This run uses the IHP SG13G2 PDK with a modified .lib file. The gates' delay, capacitance and power values were changed, so the results differ from those of the original IHP SG13G2. The other PDK files (.lef, .gds, wire RC) are unchanged.

$ cat config.mk
export PLATFORM = ihp-sg13g2
export DESIGN_NAME = inv_seq_ctrl
export DESIGN_NICKNAME = d
export VERILOG_FILES = /design/src/rtl/inv_pkg.sv /design/src/rtl/inv_cmd_reg.sv /design/src/rtl/inv_seq_ctrl.sv
export SDC_FILE = /design/constraint.sdc
export NUM_CORES = 1
export LEC_CHECK = 0
export BUFFER_PORTS_ARGS = -buffer_cell sg13g2_buf_2
export CORE_ASPECT_RATIO = 0.8
export CORE_UTILIZATION = 30
export CTS_CLUSTER_DIAMETER = 150
export DETAILED_ROUTE_END_ITERATION = 8
export HOLD_SLACK_MARGIN = 0.1
export LIB_FILES = /design/modified/sg13g2_stdcell_typ_1p20V_25C.lib
export PLACE_DENSITY_LB_ADDON = 0.1
export SLEW_MARGIN = 20
export SYNTH_ARGS = -nofsm -noshare
export SYNTH_HDL_FRONTEND = slang
export SYNTH_SLANG_ARGS = --single-unit
$ cat constraint.sdc
create_clock -name clk -period 2.23 [get_ports clk]
set_input_delay 0.223 -clock clk [delete_from_list [all_inputs] [get_ports clk]]
set_output_delay 0.223 -clock clk [all_outputs]
set_load 0.005 [all_outputs]
$ cat src/rtl/inv_pkg.sv
// ---------------------------------------------------------------------------
// inv_pkg -- shared definitions for the matrix-inversion sequencer.
//
// Contents:
//   N_DEFAULT / RW_DEFAULT  default matrix order and row-index width
//   op_e                    row-operation command encodings (cmd_op)
//   state_e                 sequencer FSM states
// ---------------------------------------------------------------------------
package inv_pkg;

    localparam int N_DEFAULT  = 5;
    localparam int RW_DEFAULT = 3;

    typedef enum logic [1:0] {
        OP_NORM = 2'd0,   // row prow /= A[prow][p]
        OP_ELIM = 2'd1,   // row trow -= A[trow][p] * row prow
        OP_SWAP = 2'd2    // exchange rows prow and trow
    } op_e;

    typedef enum logic [2:0] {
        IDLE,
        PIV_RD,
        PIV_CHK,
        SWAP,
        NORM,
        ELIM,
        FIN
    } state_e;

endpackage

$ cat src/rtl/inv_cmd_reg.sv
// ---------------------------------------------------------------------------
// inv_cmd_reg -- valid/ready holding register for row-operation commands.
//
// A command written with load is presented on cmd_* and held unchanged
// until the downstream unit accepts it (cmd_valid && cmd_ready). A load in
// the same cycle as an acceptance replaces the command directly, so
// back-to-back commands issue with no idle cycle in between.
//
// Ports:
//   clk        in   clock, rising edge
//   rst        in   synchronous active-high reset
//   load       in   write ld_* into the register (only when slot is free)
//   ld_op      in   command opcode to load
//   ld_prow    in   pivot row to load
//   ld_trow    in   target row to load
//   cmd_valid  out  command valid
//   cmd_ready  in   downstream accepts the command
//   cmd_op     out  command opcode
//   cmd_prow   out  pivot row
//   cmd_trow   out  target row
//   accepted   out  command handed over this cycle
// ---------------------------------------------------------------------------
module inv_cmd_reg
    import inv_pkg::*;
#(
    parameter int RW = RW_DEFAULT
) (
    input  logic          clk,
    input  logic          rst,
    input  logic          load,
    input  logic [1:0]    ld_op,
    input  logic [RW-1:0] ld_prow,
    input  logic [RW-1:0] ld_trow,
    output logic          cmd_valid,
    input  logic          cmd_ready,
    output logic [1:0]    cmd_op,
    output logic [RW-1:0] cmd_prow,
    output logic [RW-1:0] cmd_trow,
    output logic          accepted
);

    assign accepted = cmd_valid && cmd_ready;

    // NOTE: registers use non-blocking assignments so every flop samples
    // pre-edge values regardless of statement order. The payload fields are
    // reset as well because they are visible outputs with defined reset values.
    always_ff @(posedge clk) begin
        if (rst) begin
            cmd_valid <= 1'b0;
            cmd_op    <= OP_NORM;
            cmd_prow  <= '0;
            cmd_trow  <= '0;
        end else if (load) begin
            cmd_valid <= 1'b1;
            cmd_op    <= ld_op;
            cmd_prow  <= ld_prow;
            cmd_trow  <= ld_trow;
        end else if (accepted) begin
            cmd_valid <= 1'b0;
        end
    end

endmodule

$ cat src/rtl/inv_seq_ctrl.sv
// ---------------------------------------------------------------------------
// inv_seq_ctrl -- Gauss-Jordan inversion sequencer.
//
// Walks pivot columns p = 0..N-1 of an N x 2N augmented matrix held in an
// external datapath. Per pivot: read A[p][p] (piv_rd/piv_zero), normalise
// the pivot row, then eliminate column p from every other row in ascending
// order. A zero pivot ends the run with singular=1, unless partial-pivot
// search is compiled in.
//
// Build option:
//   INV_PIVOT_SWAP_EN  when defined, a zero pivot probes rows p+1..N-1 and
//                      swaps the first nonzero one into place before NORM.
//
// Ports:
//   clk        in   clock, rising edge
//   rst        in   synchronous active-high reset
//   start      in   one-cycle run request (accepted only in IDLE)
//   busy       out  run in progress
//   done       out  one-cycle end-of-run pulse
//   singular   out  matrix found singular; valid with done, held until start
//   piv_rd     out  one-cycle pivot-read strobe
//   piv_row    out  row whose column-p element is read
//   piv_zero   in   read element below epsilon, one cycle after piv_rd
//   cmd_valid  out  row-op command valid
//   cmd_ready  in   row-op unit accepts the command
//   cmd_op     out  0 NORM, 1 ELIM, 2 SWAP
//   cmd_prow   out  pivot row
//   cmd_trow   out  target row
// ---------------------------------------------------------------------------
module inv_seq_ctrl
    import inv_pkg::*;
#(
    parameter int N  = N_DEFAULT,
    parameter int RW = RW_DEFAULT
) (
    input  logic          clk,
    input  logic          rst,
    input  logic          start,
    output logic          busy,
    output logic          done,
    output logic          singular,
    output logic          piv_rd,
    output logic [RW-1:0] piv_row,
    input  logic          piv_zero,
    output logic          cmd_valid,
    input  logic          cmd_ready,
    output logic [1:0]    cmd_op,
    output logic [RW-1:0] cmd_prow,
    output logic [RW-1:0] cmd_trow
);

    localparam logic [RW-1:0] LAST   = RW'(N - 1);
    localparam logic [RW-1:0] PENULT = RW'(N - 2);

    state_e        state;
    logic [RW-1:0] p;        // current pivot column / row
    logic [RW-1:0] r;        // current elimination target row
    logic [RW-1:0] q;        // row being probed for a usable pivot

    logic          accepted;
    logic          load;
    op_e           ld_op;
    logic [RW-1:0] ld_prow;
    logic [RW-1:0] ld_trow;

    logic          p_last;
    logic          elim_last;
    logic [RW-1:0] r_first;
    logic [RW-1:0] r_next;

    // Row stepping skips r == p. The final target row is N-1, or N-2 when
    // the pivot itself is N-1, so neither counter ever steps past N-1.
    assign p_last    = (p == LAST);
    assign elim_last = (r == LAST) || ((r == PENULT) && p_last);
    assign r_first   = (p == '0) ? RW'(1) : '0;
    assign r_next    = ((r + RW'(1)) == p) ? (r + RW'(2)) : (r + RW'(1));

    // Next command to place in the holding register. A load happens only
    // when the register is empty (PIV_CHK) or is handing over its current
    // command this cycle, which gives zero-bubble issue.
    // NOTE: every output of this block gets a default first so no path can
    // leave one unassigned and infer a latch.
    always_comb begin
        load    = 1'b0;
        ld_op   = OP_NORM;
        ld_prow = p;
        ld_trow = p;
        case (state)
            PIV_CHK: begin
                if (!piv_zero) begin
                    load = 1'b1;
`ifdef INV_PIVOT_SWAP_EN
                    if (q != p) begin
                        ld_op   = OP_SWAP;
                        ld_trow = q;
                    end
`endif
                end
            end
            SWAP: begin
                load = accepted;
            end
            NORM: begin
                load    = accepted;
                ld_op   = OP_ELIM;
                ld_trow = r_first;
            end
            ELIM: begin
                load    = accepted && !elim_last;
                ld_op   = OP_ELIM;
                ld_trow = r_next;
            end
            default: ;
        endcase
    end

    always_ff @(posedge clk) begin
        if (rst) begin
            state    <= IDLE;
            p        <= '0;
            r        <= '0;
            q        <= '0;
            busy     <= 1'b0;
            done     <= 1'b0;
            singular <= 1'b0;
            piv_rd   <= 1'b0;
            piv_row  <= '0;
        end else begin
            done   <= 1'b0;
            piv_rd <= 1'b0;
            case (state)
                IDLE: begin
                    if (start) begin
                        p        <= '0;
                        q        <= '0;
                        r        <= '0;
                        singular <= 1'b0;
                        busy     <= 1'b1;
                        piv_rd   <= 1'b1;
                        piv_row  <= '0;
                        state    <= PIV_RD;
                    end
                end
                PIV_RD: begin
                    state <= PIV_CHK;
                end
                PIV_CHK: begin
                    if (!piv_zero) begin
`ifdef INV_PIVOT_SWAP_EN
                        state <= (q != p) ? SWAP : NORM;
`else
                        state <= NORM;
`endif
                    end else begin
`ifdef INV_PIVOT_SWAP_EN
                        if (q != LAST) begin
                            q       <= q + RW'(1);
                            piv_row <= q + RW'(1);
                            piv_rd  <= 1'b1;
                            state   <= PIV_RD;
                        end else begin
                            singular <= 1'b1;
                            busy     <= 1'b0;
                            done     <= 1'b1;
                            state    <= FIN;
                        end
`else
                        singular <= 1'b1;
                        busy     <= 1'b0;
                        done     <= 1'b1;
                        state    <= FIN;
`endif
                    end
                end
                SWAP: begin
                    if (accepted) state <= NORM;
                end
                NORM: begin
                    if (accepted) begin
                        r     <= r_first;
                        state <= ELIM;
                    end
                end
                ELIM: begin
                    if (accepted) begin
                        if (!elim_last) begin
                            r <= r_next;
                        end else if (!p_last) begin
                            p       <= p + RW'(1);
                            q       <= p + RW'(1);
                            r       <= '0;
                            piv_rd  <= 1'b1;
                            piv_row <= p + RW'(1);
                            state   <= PIV_RD;
                        end else begin
                            busy  <= 1'b0;
                            done  <= 1'b1;
                            state <= FIN;
                        end
                    end
                end
                FIN: begin
                    state <= IDLE;
                end
                default: begin
                    state <= IDLE;
                end
            endcase
        end
    end

    inv_cmd_reg #(.RW(RW)) u_cmd_reg (
        .clk       (clk),
        .rst       (rst),
        .load      (load),
        .ld_op     (ld_op),
        .ld_prow   (ld_prow),
        .ld_trow   (ld_trow),
        .cmd_valid (cmd_valid),
        .cmd_ready (cmd_ready),
        .cmd_op    (cmd_op),
        .cmd_prow  (cmd_prow),
        .cmd_trow  (cmd_trow),
        .accepted  (accepted)
    );

endmodule
$ cat ihp-sg13g2_excerpts/config.mk
# From ihp-sg13g2/config.mk (excerpt)
# The design's config.mk overrides what is set with ?=.
export DONT_USE_CELLS += \
sg13g2_lgcp_1 \
sg13g2_sighold \
sg13g2_slgcp_1 \
sg13g2_dfrbp_2
export MIN_ROUTING_LAYER    ?= Metal2
export MAX_ROUTING_LAYER    ?= Metal5
$ cat ihp-sg13g2_excerpts/tech.lef
# From ihp-sg13g2/lef/sg13g2_tech.lef (excerpt)
LAYER Metal2
  TYPE ROUTING ;
  DIRECTION VERTICAL ;
  PITCH 0.48 ;
  WIDTH 0.20 ;
END Metal2
LAYER Metal3
  TYPE ROUTING ;
  DIRECTION HORIZONTAL ;
  PITCH 0.42 ;
  WIDTH 0.20 ;
END Metal3
LAYER Metal4
  TYPE ROUTING ;
  DIRECTION VERTICAL ;
  PITCH 0.48 ;
  WIDTH 0.20 ;
END Metal4
LAYER Metal5
  TYPE ROUTING ;
  DIRECTION HORIZONTAL ;
  PITCH 0.42 ;
  WIDTH 0.20 ;
END Metal5
# From ihp-sg13g2/lef/sg13g2_stdcell.lef (excerpt)
SITE CoreSite
  CLASS CORE ;
  SIZE 0.48 BY 3.78 ;
END CoreSite
$ cat ihp-sg13g2_excerpts/setRC.tcl
# From ihp-sg13g2/setRC.tcl (excerpt)
# Resistance in kohm and capacitance in pF, per um of wire. Final timing uses extracted values instead.
set_layer_rc -layer Metal2 -resistance 2.53519E-03 -capacitance 1.69121E-04
set_layer_rc -layer Metal3 -resistance 1.54329E-03 -capacitance 1.82832E-04
set_layer_rc -layer Metal4 -resistance 6.31424E-04 -capacitance 1.66454E-04
set_layer_rc -layer Metal5 -resistance 6.84051E-04 -capacitance 8.57431E-05
set_wire_rc -signal -resistance 2.07259E-03 -capacitance 1.73072E-04
set_wire_rc -clock -resistance 2.48603E-03 -capacitance 1.44812E-04
$ cat ihp-sg13g2_excerpts/modified/cells.lib
/* Modified .lib (not the original IHP SG13G2 values) */
/* Excerpt of the modified library that the flow read. Cells: for some kinds of gate, the type with
   the most total area after synthesis (run 1). Some cells of the worst setup path after layout (run
   1) are included. Some of that path's arcs have their delay table, with only the index points near
   the path's slews and loads. Of an arc's conditions, only those that set its delay on the path are
   kept. The other tables are samples, cut to their first index points. Everything else is left out.
   */
/* /design/modified/sg13g2_stdcell_typ_1p20V_25C.lib (modified) */
library (sg13g2_stdcell_typ_1p20V_25C) {
  delay_model : table_lookup;
  capacitive_load_unit (1,pf);
  leakage_power_unit : "1pW";
  time_unit : "1ns";
  voltage_unit : "1V";
  nom_voltage : 1.2;
  power_lut_template (POWER_7x7ds1) {
    variable_1 : input_transition_time;
    variable_2 : total_output_net_capacitance;
  }
  lu_table_template (TIMING_DELAY_7x7ds1) {
    variable_1 : input_net_transition;
    variable_2 : total_output_net_capacitance;
  }
  power_lut_template (passive_POWER_7x1ds1) {
    variable_1 : input_transition_time;
  }
  cell (sg13g2_a21oi_1) {
    area : 9.072;
    cell_leakage_power : 95.0159;
    pin (Y) {
      direction : "output";
      function : "!((A1*A2)+B1)";
      internal_power () {
        related_pin : "B1";
        rise_power (POWER_7x7ds1) {
          index_1 ("0.0186, 0.0966");
          index_2 ("0.001, 0.0234");
          values ( \
            "0.00242526, 0.00290915", \
            "0.00236097, 0.00264001" \
          );
        }
      }
    }
    pin (A1) {
      direction : "input";
      capacitance : 0.00241114;
    }
    pin (A2) {
      direction : "input";
      capacitance : 0.00243959;
    }
    pin (B1) {
      direction : "input";
      capacitance : 0.00230263;
    }
  }
  cell (sg13g2_a221oi_1) {
    area : 14.5152;
    pin (Y) {
      direction : "output";
      function : "!((A1*A2)+(B1*B2)+C1)";
      timing () {
        related_pin : "B1";
        timing_sense : negative_unate;
        timing_type : combinational;
        when : "(A1 * !A2 * B2 * !C1)";
        cell_rise (TIMING_DELAY_7x7ds1) {
          index_1 ("0.0966, 0.174, 0.3294");
          index_2 ("0.001, 0.0234, 0.039");
          values ( \
            "0.169726, 0.45307, 0.645102", \
            "0.196805, 0.489165, 0.681678", \
            "0.236214, 0.559169, 0.755632" \
          );
        }
      }
    }
    pin (A1) {
      direction : "input";
      capacitance : 0.00237324;
    }
    pin (A2) {
      direction : "input";
      capacitance : 0.00240198;
    }
    pin (B1) {
      direction : "input";
      capacitance : 0.00233962;
    }
    pin (B2) {
      direction : "input";
      capacitance : 0.00241647;
    }
    pin (C1) {
      direction : "input";
      capacitance : 0.00228472;
    }
  }
  cell (sg13g2_and2_2) {
    area : 10.8864;
    cell_leakage_power : 206.114;
    pin (X) {
      direction : "output";
      function : "(A*B)";
      timing () {
        related_pin : "A";
        timing_sense : positive_unate;
        timing_type : combinational;
        cell_rise (TIMING_DELAY_7x7ds1) {
          index_1 ("0.0186, 0.0966");
          index_2 ("0.001, 0.0468");
          values ( \
            "0.118196, 0.230266", \
            "0.170556, 0.283838" \
          );
        }
      }
    }
    pin (A) {
      direction : "input";
      capacitance : 0.0020563;
    }
    pin (B) {
      direction : "input";
      capacitance : 0.00206811;
    }
  }
  cell (sg13g2_buf_8) {
    area : 23.5872;
    cell_leakage_power : 401.76;
    pin (X) {
      direction : "output";
      function : "A";
      timing () {
        related_pin : "A";
        timing_sense : positive_unate;
        timing_type : combinational;
        cell_rise (TIMING_DELAY_7x7ds1) {
          index_1 ("0.0186, 0.0966");
          index_2 ("0.001, 0.1872");
          values ( \
            "0.0804534, 0.185344", \
            "0.134897, 0.241481" \
          );
        }
      }
    }
    pin (A) {
      direction : "input";
      capacitance : 0.0077092;
    }
  }
  cell (sg13g2_dfrbpq_1) {
    area : 48.9888;
    cell_leakage_power : 444.149;
    pin (Q) {
      direction : "output";
      function : "IQ";
      timing () {
        related_pin : "CLK";
        timing_sense : non_unate;
        timing_type : rising_edge;
        cell_rise (TIMING_DELAY_7x7ds1) {
          index_1 ("0.0186, 0.0966, 0.174");
          index_2 ("0.039, 0.0648");
          values ( \
            "0.397308, 0.505113", \
            "0.454701, 0.561969", \
            "0.493007, 0.600258" \
          );
        }
      }
    }
    pin (CLK) {
      direction : "input";
      capacitance : 0.0026035;
      internal_power () {
        rise_power (passive_POWER_7x1ds1) {
          index_1 ("0.0186, 0.0966, 0.174");
          values ( \
            "0.0079537, 0.00767556, 0.00769457" \
          );
        }
      }
    }
    pin (D) {
      direction : "input";
      capacitance : 0.00133444;
    }
    pin (RESET_B) {
      direction : "input";
      capacitance : 0.00478146;
    }
    ff (IQ,IQN) {
      clear : "RESET_B'";
      clocked_on : "CLK";
      next_state : "D";
    }
  }
  cell (sg13g2_inv_1) {
    area : 5.4432;
    cell_leakage_power : 40.9521;
    pin (Y) {
      direction : "output";
      function : "!(A)";
      timing () {
        related_pin : "A";
        timing_sense : negative_unate;
        timing_type : combinational;
        cell_rise (TIMING_DELAY_7x7ds1) {
          index_1 ("0.0186, 0.0966");
          index_2 ("0.001, 0.0234");
          values ( \
            "0.0222099, 0.0916887", \
            "0.0430201, 0.137569" \
          );
        }
      }
    }
    pin (A) {
      direction : "input";
      capacitance : 0.00197854;
    }
  }
  cell (sg13g2_mux2_1) {
    area : 18.144;
    cell_leakage_power : 133.023;
    pin (X) {
      direction : "output";
      function : "(!S*A0)+(S*A1)";
      timing () {
        related_pin : "A0";
        timing_sense : positive_unate;
        timing_type : combinational;
        cell_rise (TIMING_DELAY_7x7ds1) {
          index_1 ("0.174, 0.3294, 0.6408");
          index_2 ("0.001, 0.0234");
          values ( \
            "0.207488, 0.314977", \
            "0.259669, 0.369304", \
            "0.331962, 0.450911" \
          );
        }
      }
    }
    pin (A0) {
      direction : "input";
      capacitance : 0.00197419;
    }
    pin (A1) {
      direction : "input";
      capacitance : 0.00204807;
    }
    pin (S) {
      direction : "input";
      capacitance : 0.00358572;
    }
  }
  cell (sg13g2_nand2_1) {
    area : 7.2576;
    cell_leakage_power : 38.1854;
    pin (Y) {
      direction : "output";
      function : "!(A*B)";
    }
    pin (A) {
      direction : "input";
      capacitance : 0.00256848;
    }
    pin (B) {
      direction : "input";
      capacitance : 0.00265053;
    }
  }
  cell (sg13g2_nand4_1) {
    area : 10.8864;
    pin (Y) {
      direction : "output";
      function : "!(A*B*C*D)";
      timing () {
        related_pin : "C";
        timing_sense : negative_unate;
        timing_type : combinational;
        cell_fall (TIMING_DELAY_7x7ds1) {
          index_1 ("0.0186, 0.0966");
          index_2 ("0.001, 0.0234, 0.039");
          values ( \
            "0.0736464, 0.239116, 0.353048", \
            "0.0975012, 0.267005, 0.381324" \
          );
        }
      }
    }
    pin (A) {
      direction : "input";
      capacitance : 0.00255522;
    }
    pin (B) {
      direction : "input";
      capacitance : 0.0026792;
    }
    pin (C) {
      direction : "input";
      capacitance : 0.00269587;
    }
    pin (D) {
      direction : "input";
      capacitance : 0.00266941;
    }
  }
  cell (sg13g2_nor2_1) {
    area : 7.2576;
    cell_leakage_power : 49.7541;
    pin (Y) {
      direction : "output";
      function : "!(A+B)";
      timing () {
        related_pin : "A";
        timing_sense : negative_unate;
        timing_type : combinational;
        cell_rise (TIMING_DELAY_7x7ds1) {
          index_1 ("0.0186, 0.0966");
          index_2 ("0.001, 0.0234");
          values ( \
            "0.0453037, 0.18675", \
            "0.0708594, 0.220363" \
          );
        }
      }
    }
    pin (A) {
      direction : "input";
      capacitance : 0.00264539;
    }
    pin (B) {
      direction : "input";
      capacitance : 0.00253958;
    }
  }
  cell (sg13g2_o21ai_1) {
    area : 9.072;
    cell_leakage_power : 113.976;
    pin (Y) {
      direction : "output";
      function : "!((A1+A2)*B1)";
      timing () {
        related_pin : "A1";
        timing_sense : negative_unate;
        timing_type : combinational;
        cell_rise (TIMING_DELAY_7x7ds1) {
          index_1 ("0.0186, 0.0966, 0.174");
          index_2 ("0.001, 0.0234");
          values ( \
            "0.0848887, 0.284006", \
            "0.121092, 0.325161", \
            "0.144633, 0.360382" \
          );
        }
      }
      internal_power () {
        related_pin : "B1";
        rise_power (POWER_7x7ds1) {
          index_1 ("0.0186, 0.0966, 0.174");
          index_2 ("0.001, 0.0234, 0.039");
          values ( \
            "0.00148448, 0.00193465, 0.00192797", \
            "0.00135005, 0.00172776, 0.00176192", \
            "0.00148002, 0.00160096, 0.00172048" \
          );
        }
      }
    }
    pin (A1) {
      direction : "input";
      capacitance : 0.00306811;
    }
    pin (A2) {
      direction : "input";
      capacitance : 0.00303995;
    }
    pin (B1) {
      direction : "input";
      capacitance : 0.00292076;
    }
  }
  cell (sg13g2_or3_1) {
    area : 12.7008;
    cell_leakage_power : 81.6884;
    pin (X) {
      direction : "output";
      function : "(A+B+C)";
      timing () {
        related_pin : "A";
        timing_sense : positive_unate;
        timing_type : combinational;
        cell_rise (TIMING_DELAY_7x7ds1) {
          index_1 ("0.0186, 0.0966, 0.174");
          index_2 ("0.001, 0.0234, 0.039");
          values ( \
            "0.110391, 0.226057, 0.300801", \
            "0.180306, 0.296646, 0.371321", \
            "0.227839, 0.346046, 0.420657" \
          );
        }
      }
    }
    pin (A) {
      direction : "input";
      capacitance : 0.00217915;
    }
    pin (B) {
      direction : "input";
      capacitance : 0.00212321;
    }
    pin (C) {
      direction : "input";
      capacitance : 0.00201859;
    }
  }
  cell (sg13g2_tiehi) {
    area : 7.2576;
    cell_leakage_power : 42.3883;
    pin (L_HI) {
      direction : "output";
      function : "1";
    }
  }
  cell (sg13g2_xnor2_1) {
    area : 14.5152;
    cell_leakage_power : 116.86;
    pin (Y) {
      direction : "output";
      function : "!(A^B)";
      timing () {
        related_pin : "B";
        timing_sense : non_unate;
        timing_type : combinational;
        cell_rise (TIMING_DELAY_7x7ds1) {
          index_1 ("0.174, 0.3294, 0.6408");
          index_2 ("0.001, 0.0234");
          values ( \
            "0.148167, 0.39829", \
            "0.186361, 0.493692", \
            "0.238234, 0.639923" \
          );
        }
      }
    }
    pin (A) {
      direction : "input";
      capacitance : 0.00404769;
    }
    pin (B) {
      direction : "input";
      capacitance : 0.00366358;
    }
  }
}
(results with the modified .lib)
The excerpt's cells in the synthesized netlist (run 1)
Cells by type
  dfrbpq_1: number 21, area 1028.8 um^2
  o21ai_1: number 20, area 181.4 um^2
  a21oi_1: number 18, area 163.3 um^2
  nor2_1: number 17, area 123.4 um^2
  nand2_1: number 13, area 94.3 um^2
  mux2_1: number 3, area 54.4 um^2
  inv_1: number 9, area 49.0 um^2
  buf_8: number 2, area 47.2 um^2
  nand4_1: number 4, area 43.5 um^2
  a221oi_1: number 2, area 29.0 um^2
  or3_1: number 2, area 25.4 um^2
  xnor2_1: number 1, area 14.5 um^2
  and2_2: number 1, area 10.9 um^2
  tiehi: number 1, area 7.3 um^2
  other types (20): number 55, area 589.5 um^2
  all cells: number 169, area 2462.0 um^2

Cell delays on the worst setup path of the routed design (run 1)
Loads are pin plus wire capacitance. Wire resistance can move a delay away from a plain table lookup.
Start of the path
  kind: flip-flop to flip-flop
  launch clock arrival: 0.2931 ns
Arcs
  dfrbpq_1: pins CLK -> Q, transitions rise -> rise, input wire delay 0.0000 ns, input transition 0.0713 ns, fanout 8, load 0.0407 pF, arc delay 0.4425 ns
  xnor2_1: pins B -> Y, transitions rise -> rise, input wire delay 0.0010 ns, input transition 0.2547 ns, fanout 5, load 0.0184 pF, arc delay 0.3853 ns
  nand3b_1: pins A_N -> Y, transitions rise -> rise, input wire delay 0.0002 ns, input transition 0.3325 ns, fanout 1, load 0.0043 pF, arc delay 0.1396 ns
  nand4_1: pins C -> Y, transitions rise -> fall, input wire delay 0.0000 ns, input transition 0.0572 ns, fanout 2, load 0.0065 pF, arc delay 0.1268 ns
  a221oi_1: pins B1 -> Y, transitions fall -> rise, input wire delay 0.0000 ns, input transition 0.1060 ns, fanout 1, load 0.0135 pF, arc delay 0.3313 ns
  mux2_1: pins A0 -> X, transitions rise -> rise, input wire delay 0.0003 ns, input transition 0.3244 ns, fanout 1, load 0.0036 pF, arc delay 0.2709 ns
End of the path
  arrival time: 1.9910 ns
  required time: 2.3335 ns
  path slack: 0.3425 ns

(results with the modified .lib)
==> results.md, run 1 <==
* Sw frac at 0.285
* Net count, final at 220
* Crit path cell chain: xnor2_1 > nand3b_1 > nand4_1 > a221oi_1 > mux2_1
* Sequential area share after synthesis at 0.418
* Layout area overhead at 14.9%
* Slowest stage cell, crit path: dfrbpq_1
* Die X at roughly 140 um
* Vias in the first global route at around 1,300
* Clk network pwr share at 0.237
* Max-slew violations at 0
* Total net switching power at about 0.00025 W
* Worst Tran Pin Value at about 0.37 ns
* Crit path max fanout at 8
* Clock root cell: buf_4
* Die Area at 15,800 sq um
* IO Pins at 21
* Sink Count at 21
* Largest net degree at the start of global routing at 9
* Flop pwr share at 0.485
* Layout Skew at 0.0111 ns
* Hold path startpoint: rst
* First-pass GRT wire length at a little over 8 mm
* Die height at roughly 120 um
* Max-fanout violation count at 0
* GRT overflow at 0
* Final wirelength at 4.95 mm
* Commonest non-fill, non-tap cells in the layout: buf_2 (22), dfrbpq_1 (21), tiehi (21)
* Final hold vios at 0
* Core box area at 8000 sq um
* Rows at 21
* Reg area at approximately 1000 sq um
* Syn Std Cell Area at approximately 2500 sq um
* Skew-Pair Late Insertion Delay at just under 0.3 ns
* Initial DRC Count at 109
* Clock buffer depth at 2
* Largest stage delay on the critical path at around 0.44 ns
* Tapcells at 0
* Post-DRT Antenna Nets at 0
* Share of cells above drive strength 1 at 0.162
* Power Dens Cells at 308 nW/um^2
* FF-to-FF Start: ld_prow[2]
* Post-CTS Hold Buffers at 0
* Filler cell count at around 550
* CTS tree: done
* Dpl cell area at roughly 2700 sq um
* Setup bufs post-CTS at 0
* Max_slew headroom at 0.852
* CTS Buf Count at 5
* WP buf/inv at 0
* IO Port Bufs at 19
* DP Cell Count at 208
* P_int at roughly 0.00062 W
* CP delay by family, top: flip-flops
* DRC Markers at 0
* Layout Cells excl Fill at ~220
* DP HPWL at 3.83 mm
* P_leak at 239 nW
* Final setup viols at 0
* Critical Path AT at around 2.0 ns
* Register bit total from synthesis at 21
* Yosys warns at 1
* Critical Path Source: ld_prow[2]
* Outcome: finished clean
* Detailed-route via count at roughly 1,300
* N_diodes at 0
* Finished Cell Area at roughly 2800 sq um
* Period Utilization, post-route at 0.846
* Vias per cell at about 6
* Combinational fraction of design power at 0.278
* Critical path launch point type: register
* Htree depth at 2
* RD Place Congestion at 0.472
* Main synth FF type: dfrbpq_1
* CTS resizes at 0
* Synth Instances at between 150 and 200
* Hold Path Class: input pin to register
* Clock-pin slew on the worst setup and hold paths at 0.07 ns
* Fmax at about 0.53 GHz
* Minimum clock period at around 1.9 ns
* Worst Setup End Kind: register
* Req. time, crit path at about 2.3 ns
* First-pass DRT Iterations at 4
* Total track usage at 0.0458
* Initial antenna violation count at 0
* Fin Setup TNS at 0 ns
* Starting Density at 0.308
* RSZ-0062 raised after global routing: no
* WL/cell at between 20 and 25 um
* Multi-input gate area at ~1200 sq um
* Design Power at 0.000872 W
* Most common cell after layout, fill and taps aside: buf_2
* Peak VDD IR at approximately 3.5 mV
* Maximum Capacitance Violations at 0
* Unique masters post-synth at 34
* Critical setup path kind: register to register
* Syn Area/Cell at roughly 15 sq um
==> registers in the layout (all words and copies together), names as in the netlist <==
name / cells
singular: 1
busy: 1
done: 1
piv_rd: 1
u_cmd_reg.cmd_prow: 3
ld_prow: 3
u_cmd_reg.cmd_valid: 1
u_cmd_reg.cmd_op: 1
state: 3
u_cmd_reg.cmd_trow: 3
r: 3
==> power groups by stage <==
stage / sequential (W) / clock, W / combinational (W)
floorplan: 0.000422 / 0 / 0.000187
global placement: 0.000431 / 0 / 0.000244
detailed placement: 0.000430 / 0 / 0.000240
CTS: 0.000423 / 0.000214 / 0.000241
global route: 0.000427 / 0.000228 / 0.000274
finish: 0.000423 / 0.000207 / 0.000242
==> cell usage after synthesis, types with 2 or more instances <==
master    number  area share
inv_1          9       0.020
a221oi_1       2       0.012
or3_1          2       0.010
a21oi_1       18       0.066
nand3_1        9       0.033
a22oi_1        5       0.022
dfrbpq_1      21        0.42
buf_8          2       0.019
buf_2          2      0.0074
nand4_1        4       0.018
nor2_1        17       0.050
nor4_1         2      0.0088
buf_4          2       0.012
nand3b_1       6       0.031
mux2_1         3       0.022
or2_1          2      0.0074
nor2b_1        2      0.0074
nor4_2         2       0.018
nor2_2         2      0.0088
nand2_1       13       0.038
nor3_1         2      0.0074
o21ai_1       20       0.074
nor2b_2        2       0.010
nand2b_1       6       0.022
buf_1          5       0.015
==> stage by stage <==
step | hold slack (ns) | worst slack, ns | utilization
after floorplan | 0.374 | 0.560 | -
after global routing | 0.160 | 0.179 | 0.354
after detailed placement | 0.413 | 0.406 | 0.341
after global placement | 0.414 | 0.339 | 0.341
after CTS | 0.152 | 0.350 | 0.354
final | 0.162 | 0.343 | 0.354
==> worst paths after layout <==
check / to / slack [ns] / cells after the start
hold / removal: ld_prow[0] / 0.16 / 2
setup / recovery: u_cmd_reg.cmd_trow[0] / 0.34 / 5
setup reg to reg: u_cmd_reg.cmd_trow[0] / 0.34 / 5
hold reg to reg: u_cmd_reg.cmd_prow[0] / 0.45 / 2
==> cell type report <==
| cell class | instances | area share |
|---|---|---|
| clock buffers | 8 | 0.0353 |
| inverters | 9 | 0.0173 |
| multi-input cells | 126 | 0.438 |
| flip-flops and latches | 21 | 0.364 |
| tie cells | 22 | 0.0564 |
| repair buffers | 30 | 0.0892 |
==> kinds of logic after synthesis <==
kind of cell / synth area share
compound gates: 0.185
simple gates: 0.284
buf+inv: 0.0730
other cells: 0.00590
mux: 0.0221
flops: 0.418
xor+xnor: 0.0118
==> routing by layer <==
layer	GRT usage	vias to the layer above	wire length, um
Metal1	-	676	-
Metal2	0.107	574	2420
Metal3	0.0781	24	2430
Metal4	0	0	102
Metal5	0	-	0
(Power assumes the default switching activity.)
==> run 2, diff against run 1 <==
clock period = 1.7 ns   (was 2.23 ns; I/O delays follow)
(results with the modified .lib)
==> results.md, run 2 (synthesis gave the netlist of run 1 again) <==
* Htree depth at 2 (unchanged)
* CTS Buf Count at 5 (unchanged)
* Tapcells at 0 (unchanged)
* Die Area at 15,800 sq um (unchanged)
* Final hold vios at 0 (unchanged)
* P_int at 0.000859 W (was 0.000623 W)
* RSZ-0062 raised after global routing: yes (was no)
* Skew-Pair Late Insertion Delay at 0.29 ns (about the same)
* Fmax at 0.629 GHz (was 0.530 GHz)
* Crit path max fanout at 6 (was 8)
* Max_slew headroom at 0.878 (was 0.852)
* Hold Path Class: input pin to register (unchanged)
* Layout Skew at 0.00475 ns (was 0.0111 ns)
* Detailed-route via count at 1,346 (was 1,274)
* Die height at 116 um (unchanged)
* IO Port Bufs at 19 (unchanged)
* WP buf/inv at 0 (unchanged)
* Die X at 136 um (unchanged)
* Rows at 21 (unchanged)
* Crit path cell chain: xnor2_1 > nand3b_1 > nand4_1 > a221oi_1 > mux2_1 (unchanged)
* Layout area overhead at 23.4% (was 14.9%)
* CP delay by family, top: flip-flops (unchanged)
* WL/cell at 21.4 um (was 22.9 um)
* Clock buffer depth at 2 (unchanged)
* Post-DRT Antenna Nets at 0 (unchanged)
* Max-fanout violation count at 0 (unchanged)
* Critical setup path kind: register to register (unchanged)
* Final setup viols at 0 (unchanged)
* RD Place Congestion at 0.472 (about the same)
* GRT overflow at 0 (unchanged)
* Core box area at 8000 sq um (unchanged)
* P_leak at 230 nW (was 239 nW)
* Minimum clock period at 1.59 ns (was 1.89 ns)
* Clock root cell: buf_4 (unchanged)
* Net count, final at 241 (was 220)
* DRC Markers at 0 (unchanged)
* Worst Tran Pin Value at 0.307 ns (was 0.371 ns)
* Share of cells above drive strength 1 at 0.194 (was 0.162)
* CTS tree: done (unchanged)
* Maximum Capacitance Violations at 0 (unchanged)
* N_diodes at 0 (unchanged)
* Initial DRC Count at 49 (was 109)
* Peak VDD IR at 3.36 mV (was 3.47 mV)
* Critical path launch point type: register (unchanged)
* Starting Density at 0.308 (unchanged)
* Fin Setup TNS at 0 ns (unchanged)
* Sink Count at 21 (unchanged)
* Combinational fraction of design power at 0.299 (was 0.278)
* Final wirelength at 5.07 mm (was 4.95 mm)
* Total track usage at 0.0462 (was 0.0458)
* Outcome: finished clean (unchanged)
* Clk network pwr share at 0.225 (was 0.237)
* Slowest stage cell, crit path: dfrbpq_1 (unchanged)
* Largest net degree at the start of global routing at 9 (unchanged)
* Vias per cell at 5.68 (was 5.90)
* Critical Path AT at 1.69 ns (was 1.99 ns)
* Vias in the first global route at 1,398 (was 1,318)
* Total net switching power at 0.000323 W (was 0.000249 W)
* IO Pins at 21 (unchanged)
* Largest stage delay on the critical path at 0.36 ns (was 0.44 ns)
* Fin Hold WS at 0.139 ns (was 0.162 ns)
* Worst Setup End Kind: register (unchanged)
* First-pass GRT wire length at 8.37 mm (was 8.17 mm)
* First-pass DRT Iterations at 4 (unchanged)
* Flop pwr share at 0.477 (was 0.485)
* DP HPWL at 4.09 mm (was 3.83 mm)
* Initial antenna violation count at 0 (unchanged)
* Commonest non-fill, non-tap cells in the layout: buf_2 (26), buf_1 (26), tiehi (21) (was buf_2 (22), dfrbpq_1 (21), tiehi (21))
* Sw frac at 0.273 (was 0.285)
* Period Utilization, post-route at 0.935 (was 0.846)
* Req. time, crit path at 1.80 ns (was 2.33 ns)
* Power Dens Cells at 389 nW/um^2 (was 308 nW/um^2)
* Max-slew violations at 0 (unchanged)
* Clock-pin slew on the worst setup and hold paths at 0.06 ns (was 0.07 ns)
[run 2: cell count changes in the layout (fill, tap and decap cells not counted), moves of 2 or more]
cell	change
a21oi_1	-2
a21oi_2	+2
buf_1	+15
dfrbpq_2	+3
dfrbpq_1	-3
buf_2	+4
[run 2: final cells by class]
cell class | instances | area (sq um)
Fill cell | 545 | 4960
Multi-Input combinational cell | 126 | 1260
Sequential cell | 21 | 1030
Timing Repair Buffer | 51 | 437
Tie cell | 22 | 160
Clock buffer | 8 | 99.8
Inverter | 9 | 49.0
[run 2: worst paths after layout]
path                            start                     to  slack [ns]  cells past startpoint
hold reg to reg   u_cmd_reg.cmd_op[0]    u_cmd_reg.cmd_op[0]        0.44                      2
setup reg to reg           ld_prow[2]  u_cmd_reg.cmd_trow[0]        0.11                      5
setup / recovery           ld_prow[2]  u_cmd_reg.cmd_trow[0]        0.11                      5
hold / removal                    rst                   r[2]        0.14                      2
[run 2: metrics by stage]
| step | power (W) | utilization | setup slack [ns] | cells | area, sq um |
|---|---|---|---|---|---|
| 2_1_floorplan | 0.000800 | - | 0.0302 | 189 | 2610 |
| 3_3_place_gp | 0.000899 | 0.356 | 0.0987 | 225 | 2850 |
| 3_5_place_dp | 0.000897 | 0.356 | 0.0530 | 225 | 2850 |
| 4_1_cts | 0.00117 | 0.369 | 0.0107 | 233 | 2950 |
| 5_1_grt | 0.00127 | 0.380 | -0.0332 | 237 | 3040 |
| 6_report | 0.00118 | 0.380 | 0.111 | 237 | 3040 |
[run 2: power groups by stage]
stage | Sequential [W] | Clock [W] | Combinational, W
floorplan | 0.000554 | 0 | 0.000246
global placement | 0.000571 | 0 | 0.000328
detailed placement | 0.000571 | 0 | 0.000327
CTS | 0.000561 | 0.000281 | 0.000329
global route | 0.000570 | 0.000302 | 0.000397
finish | 0.000564 | 0.000266 | 0.000353
[run 2: worst register-to-register path, delay by kind of cell, from the launching register on]
family | cells | stage delay, ns
flops | 1 | 0.36
xor+xnor | 1 | 0.33
simple gates | 2 | 0.27
mux | 1 | 0.23
compound gates | 1 | 0.22
[run 2: metal layers]
metal	wire length (um)	vias up	track usage
Metal1	-	721	-
Metal2	2580	603	0.109
Metal3	2380	22	0.0784
Metal4	114	0	0
Metal5	0	-	0
[run 2: timing repair]
item,4_1_cts,5_1_grt
setup buffers,0,3
endpoints found under the setup margin,1,17
hold buffers,0,1
pin swaps,0,11
gates resized for setup,1,11
hold endpoints to repair,0,1
==> run 3, diff against run 2 <==
REMOVE_ABC_BUFFERS = 1   (was not set)
(results with the modified .lib)
==> results.md, run 3 (synthesis gave the netlist of run 1 again) <==
* Net count, final at 243 (was 241)
* Dpl ws at 0.0625 ns (was 0.0530 ns)
* Worst Tran Pin Value at 0.331 ns (was 0.307 ns)
* Clock root cell: buf_4 (unchanged)
* Final wirelength at 5.09 mm (was 5.07 mm)
* Max-slew violations at 0 (unchanged)
* Vias per cell at 5.64 (was 5.68)
* Skew-Pair Late Insertion Delay at 0.29 ns (about the same)
* Power Dens Cells at 387 nW/um^2 (was 389 nW/um^2)
* CTS tree: done (unchanged)
* Critical setup path kind: register to register (unchanged)
* Max_slew headroom at 0.868 (was 0.878)
* Post-DRT Antenna Nets at 0 (unchanged)
* Htree depth at 2 (unchanged)
* Clock buffer depth at 2 (unchanged)
* Starting Density at 0.308 (unchanged)
* Tapcells at 0 (unchanged)
* Worst Setup End Kind: register (unchanged)
* Reg2reg path depth at 6 (was 5)
* RSZ-0062 raised after global routing: yes (unchanged)
* WL/cell at 21.3 um (was 21.4 um)
* Initial antenna violation count at 0 (unchanged)
* Largest net degree at the start of global routing at 9 (unchanged)
* Minimum clock period at 1.62 ns (was 1.59 ns)
* Maximum Capacitance Violations at 0 (unchanged)
* DRT Metal2 WL at 2.65 mm (was 2.58 mm)
* Detailed-route via count at 1,349 (was 1,346)
* Rows at 21 (unchanged)
* Max-fanout violation count at 0 (unchanged)
* Sink Count at 21 (unchanged)
* RD Place Congestion at 0.467 (was 0.472)
* Vias in the first global route at 1,399 (was 1,398)
* Share of cells above drive strength 1 at 0.197 (was 0.194)
* Fin Hold WS at 0.128 ns (was 0.139 ns)
* Core box area at 8000 sq um (unchanged)
* Finished Cell Area at 3050 sq um (was 3040 sq um)
* Routed Metal4 length at 86 um (was 114 um)
* Critical Path AT at 1.72 ns (was 1.69 ns)
* Die X at 136 um (unchanged)
* Die height at 116 um (unchanged)
* Final worst setup slack at 0.0823 ns (was 0.111 ns)
* Fmax at 0.618 GHz (was 0.629 GHz)
* IO Pins at 21 (unchanged)
* DRC Markers at 0 (unchanged)
* Period Utilization, post-route at 0.952 (was 0.935)
* N_diodes at 0 (unchanged)
* Dpl cell area at 2860 sq um (was 2850 sq um)
* DP HPWL at 4.06 mm (was 4.09 mm)
* Layout Skew at 0.00873 ns (was 0.00475 ns)
* Metal3 WL at 2.35 mm (was 2.38 mm)
* Hold Path End: u_cmd_reg.cmd_trow[1] (was r[2])
* FF-to-FF Start: ld_prow[2] (unchanged)
* Most common cell after layout, fill and taps aside: buf_1
* IO Port Bufs at 19 (unchanged)
* Crit path max fanout at 5 (was 6)
* Post-CTS Hold Buffers at 0 (unchanged)
* P_leak at 230 nW (about the same)
* First-pass GRT wire length at 8.23 mm (was 8.37 mm)
* Hold path startpoint: rst (unchanged)
* Critical path launch point type: register (unchanged)
* Die Area at 15,800 sq um (unchanged)
* GRT overflow at 0 (unchanged)
* Total track usage at 0.0457 (was 0.0462)
* Hold Path Stages at 2 (unchanged)
* Hold Path Class: input pin to register (unchanged)
* Commonest non-fill, non-tap cells in the layout: buf_1 (28), buf_2 (26), tiehi (21) (was buf_2 (26), buf_1 (26), tiehi (21))
* Flop2flop setup slack at 0.08 ns (was 0.11 ns)
* Peak VDD IR at 3.13 mV (was 3.36 mV)
* RR Endpoint: u_cmd_reg.cmd_trow[0] (unchanged)
* Layout area overhead at 23.7% (was 23.4%)
* Initial DRC Count at 106 (was 49)
* Final hold vios at 0 (unchanged)
* Req. time, crit path at 1.81 ns (was 1.80 ns)
* Clock-pin slew on the worst setup and hold paths at 0.06 ns (about the same)
* Final setup viols at 0 (unchanged)
* CTS Buf Count at 5 (unchanged)
* Outcome: finished clean (unchanged)
* First-pass DRT Iterations at 4 (unchanged)
[run 3: cell types whose count changed in the layout (fill, tap and decap cells not counted), sizes merged]
cell | previous run | this run
buf | 58 | 61
dlygate4sd3 | 1 | 0
[run 3: area by class of cell]
type,count,area (sq um)
Inverter,9,49.0
Fill cell,541,4960
Tie cell,22,160
Timing Repair Buffer,53,450
Clock buffer,8,99.8
Multi-Input combinational cell,126,1260
Sequential cell,21,1030
[run 3: critical path: stages (launching register included)]
cell      delay (ns)
dfrbpq_2        0.34
xnor2_1         0.28
buf_1           0.17
nand3_1         0.04
nand4_1         0.15
a221oi_1        0.23
mux2_1          0.22
[run 3: where the power goes]
| group | switching, W | total [W] | internal (W) |
|---|---|---|---|
| clock | 0.000117 | 0.000268 | 0.000151 |
| sequential | 0.0000253 | 0.000555 | 0.000530 |
| combinational | 0.000189 | 0.000354 | 0.000166 |
[run 3: worst max-delay path by stage]
stage          startpoint               endpoint  cells after the start
2_1_floorplan  ld_prow[0]  u_cmd_reg.cmd_trow[1]                      6
3_3_place_gp   ld_prow[0]  u_cmd_reg.cmd_trow[0]                      6
3_5_place_dp   ld_prow[0]  u_cmd_reg.cmd_trow[0]                      6
4_1_cts        ld_prow[0]  u_cmd_reg.cmd_trow[0]                      6
5_1_grt        ld_prow[2]  u_cmd_reg.cmd_trow[0]                      6
6_report       ld_prow[2]  u_cmd_reg.cmd_trow[0]                      6
[run 3: layer usage]
metal	up-vias	global-route usage	part of all wire
Metal2	603	0.113	0.52
Metal1	727	-	-
Metal5	-	0	0
Metal3	19	0.0738	0.46
Metal4	0	0	0.017
[run 3: timing repair]
item                                    in CTS  in global routing
setup buffers                                0                  5
gates resized for setup                      0                 12
endpoints found under the setup margin       0                 14
[run 3: per-stage QoR]
| step | power [W] | util | setup TNS [ns] | instances |
|---|---|---|---|---|
| global route | 0.00126 | 0.381 | -0.118 | 239 |
| detailed placement | 0.000904 | 0.358 | 0 | 226 |
| finish | 0.00118 | 0.381 | 0 | 239 |
| floorplan | 0.000771 | - | 0 | 178 |
| CTS | 0.00117 | 0.370 | 0 | 234 |
| global placement | 0.000903 | 0.358 | 0 | 226 |
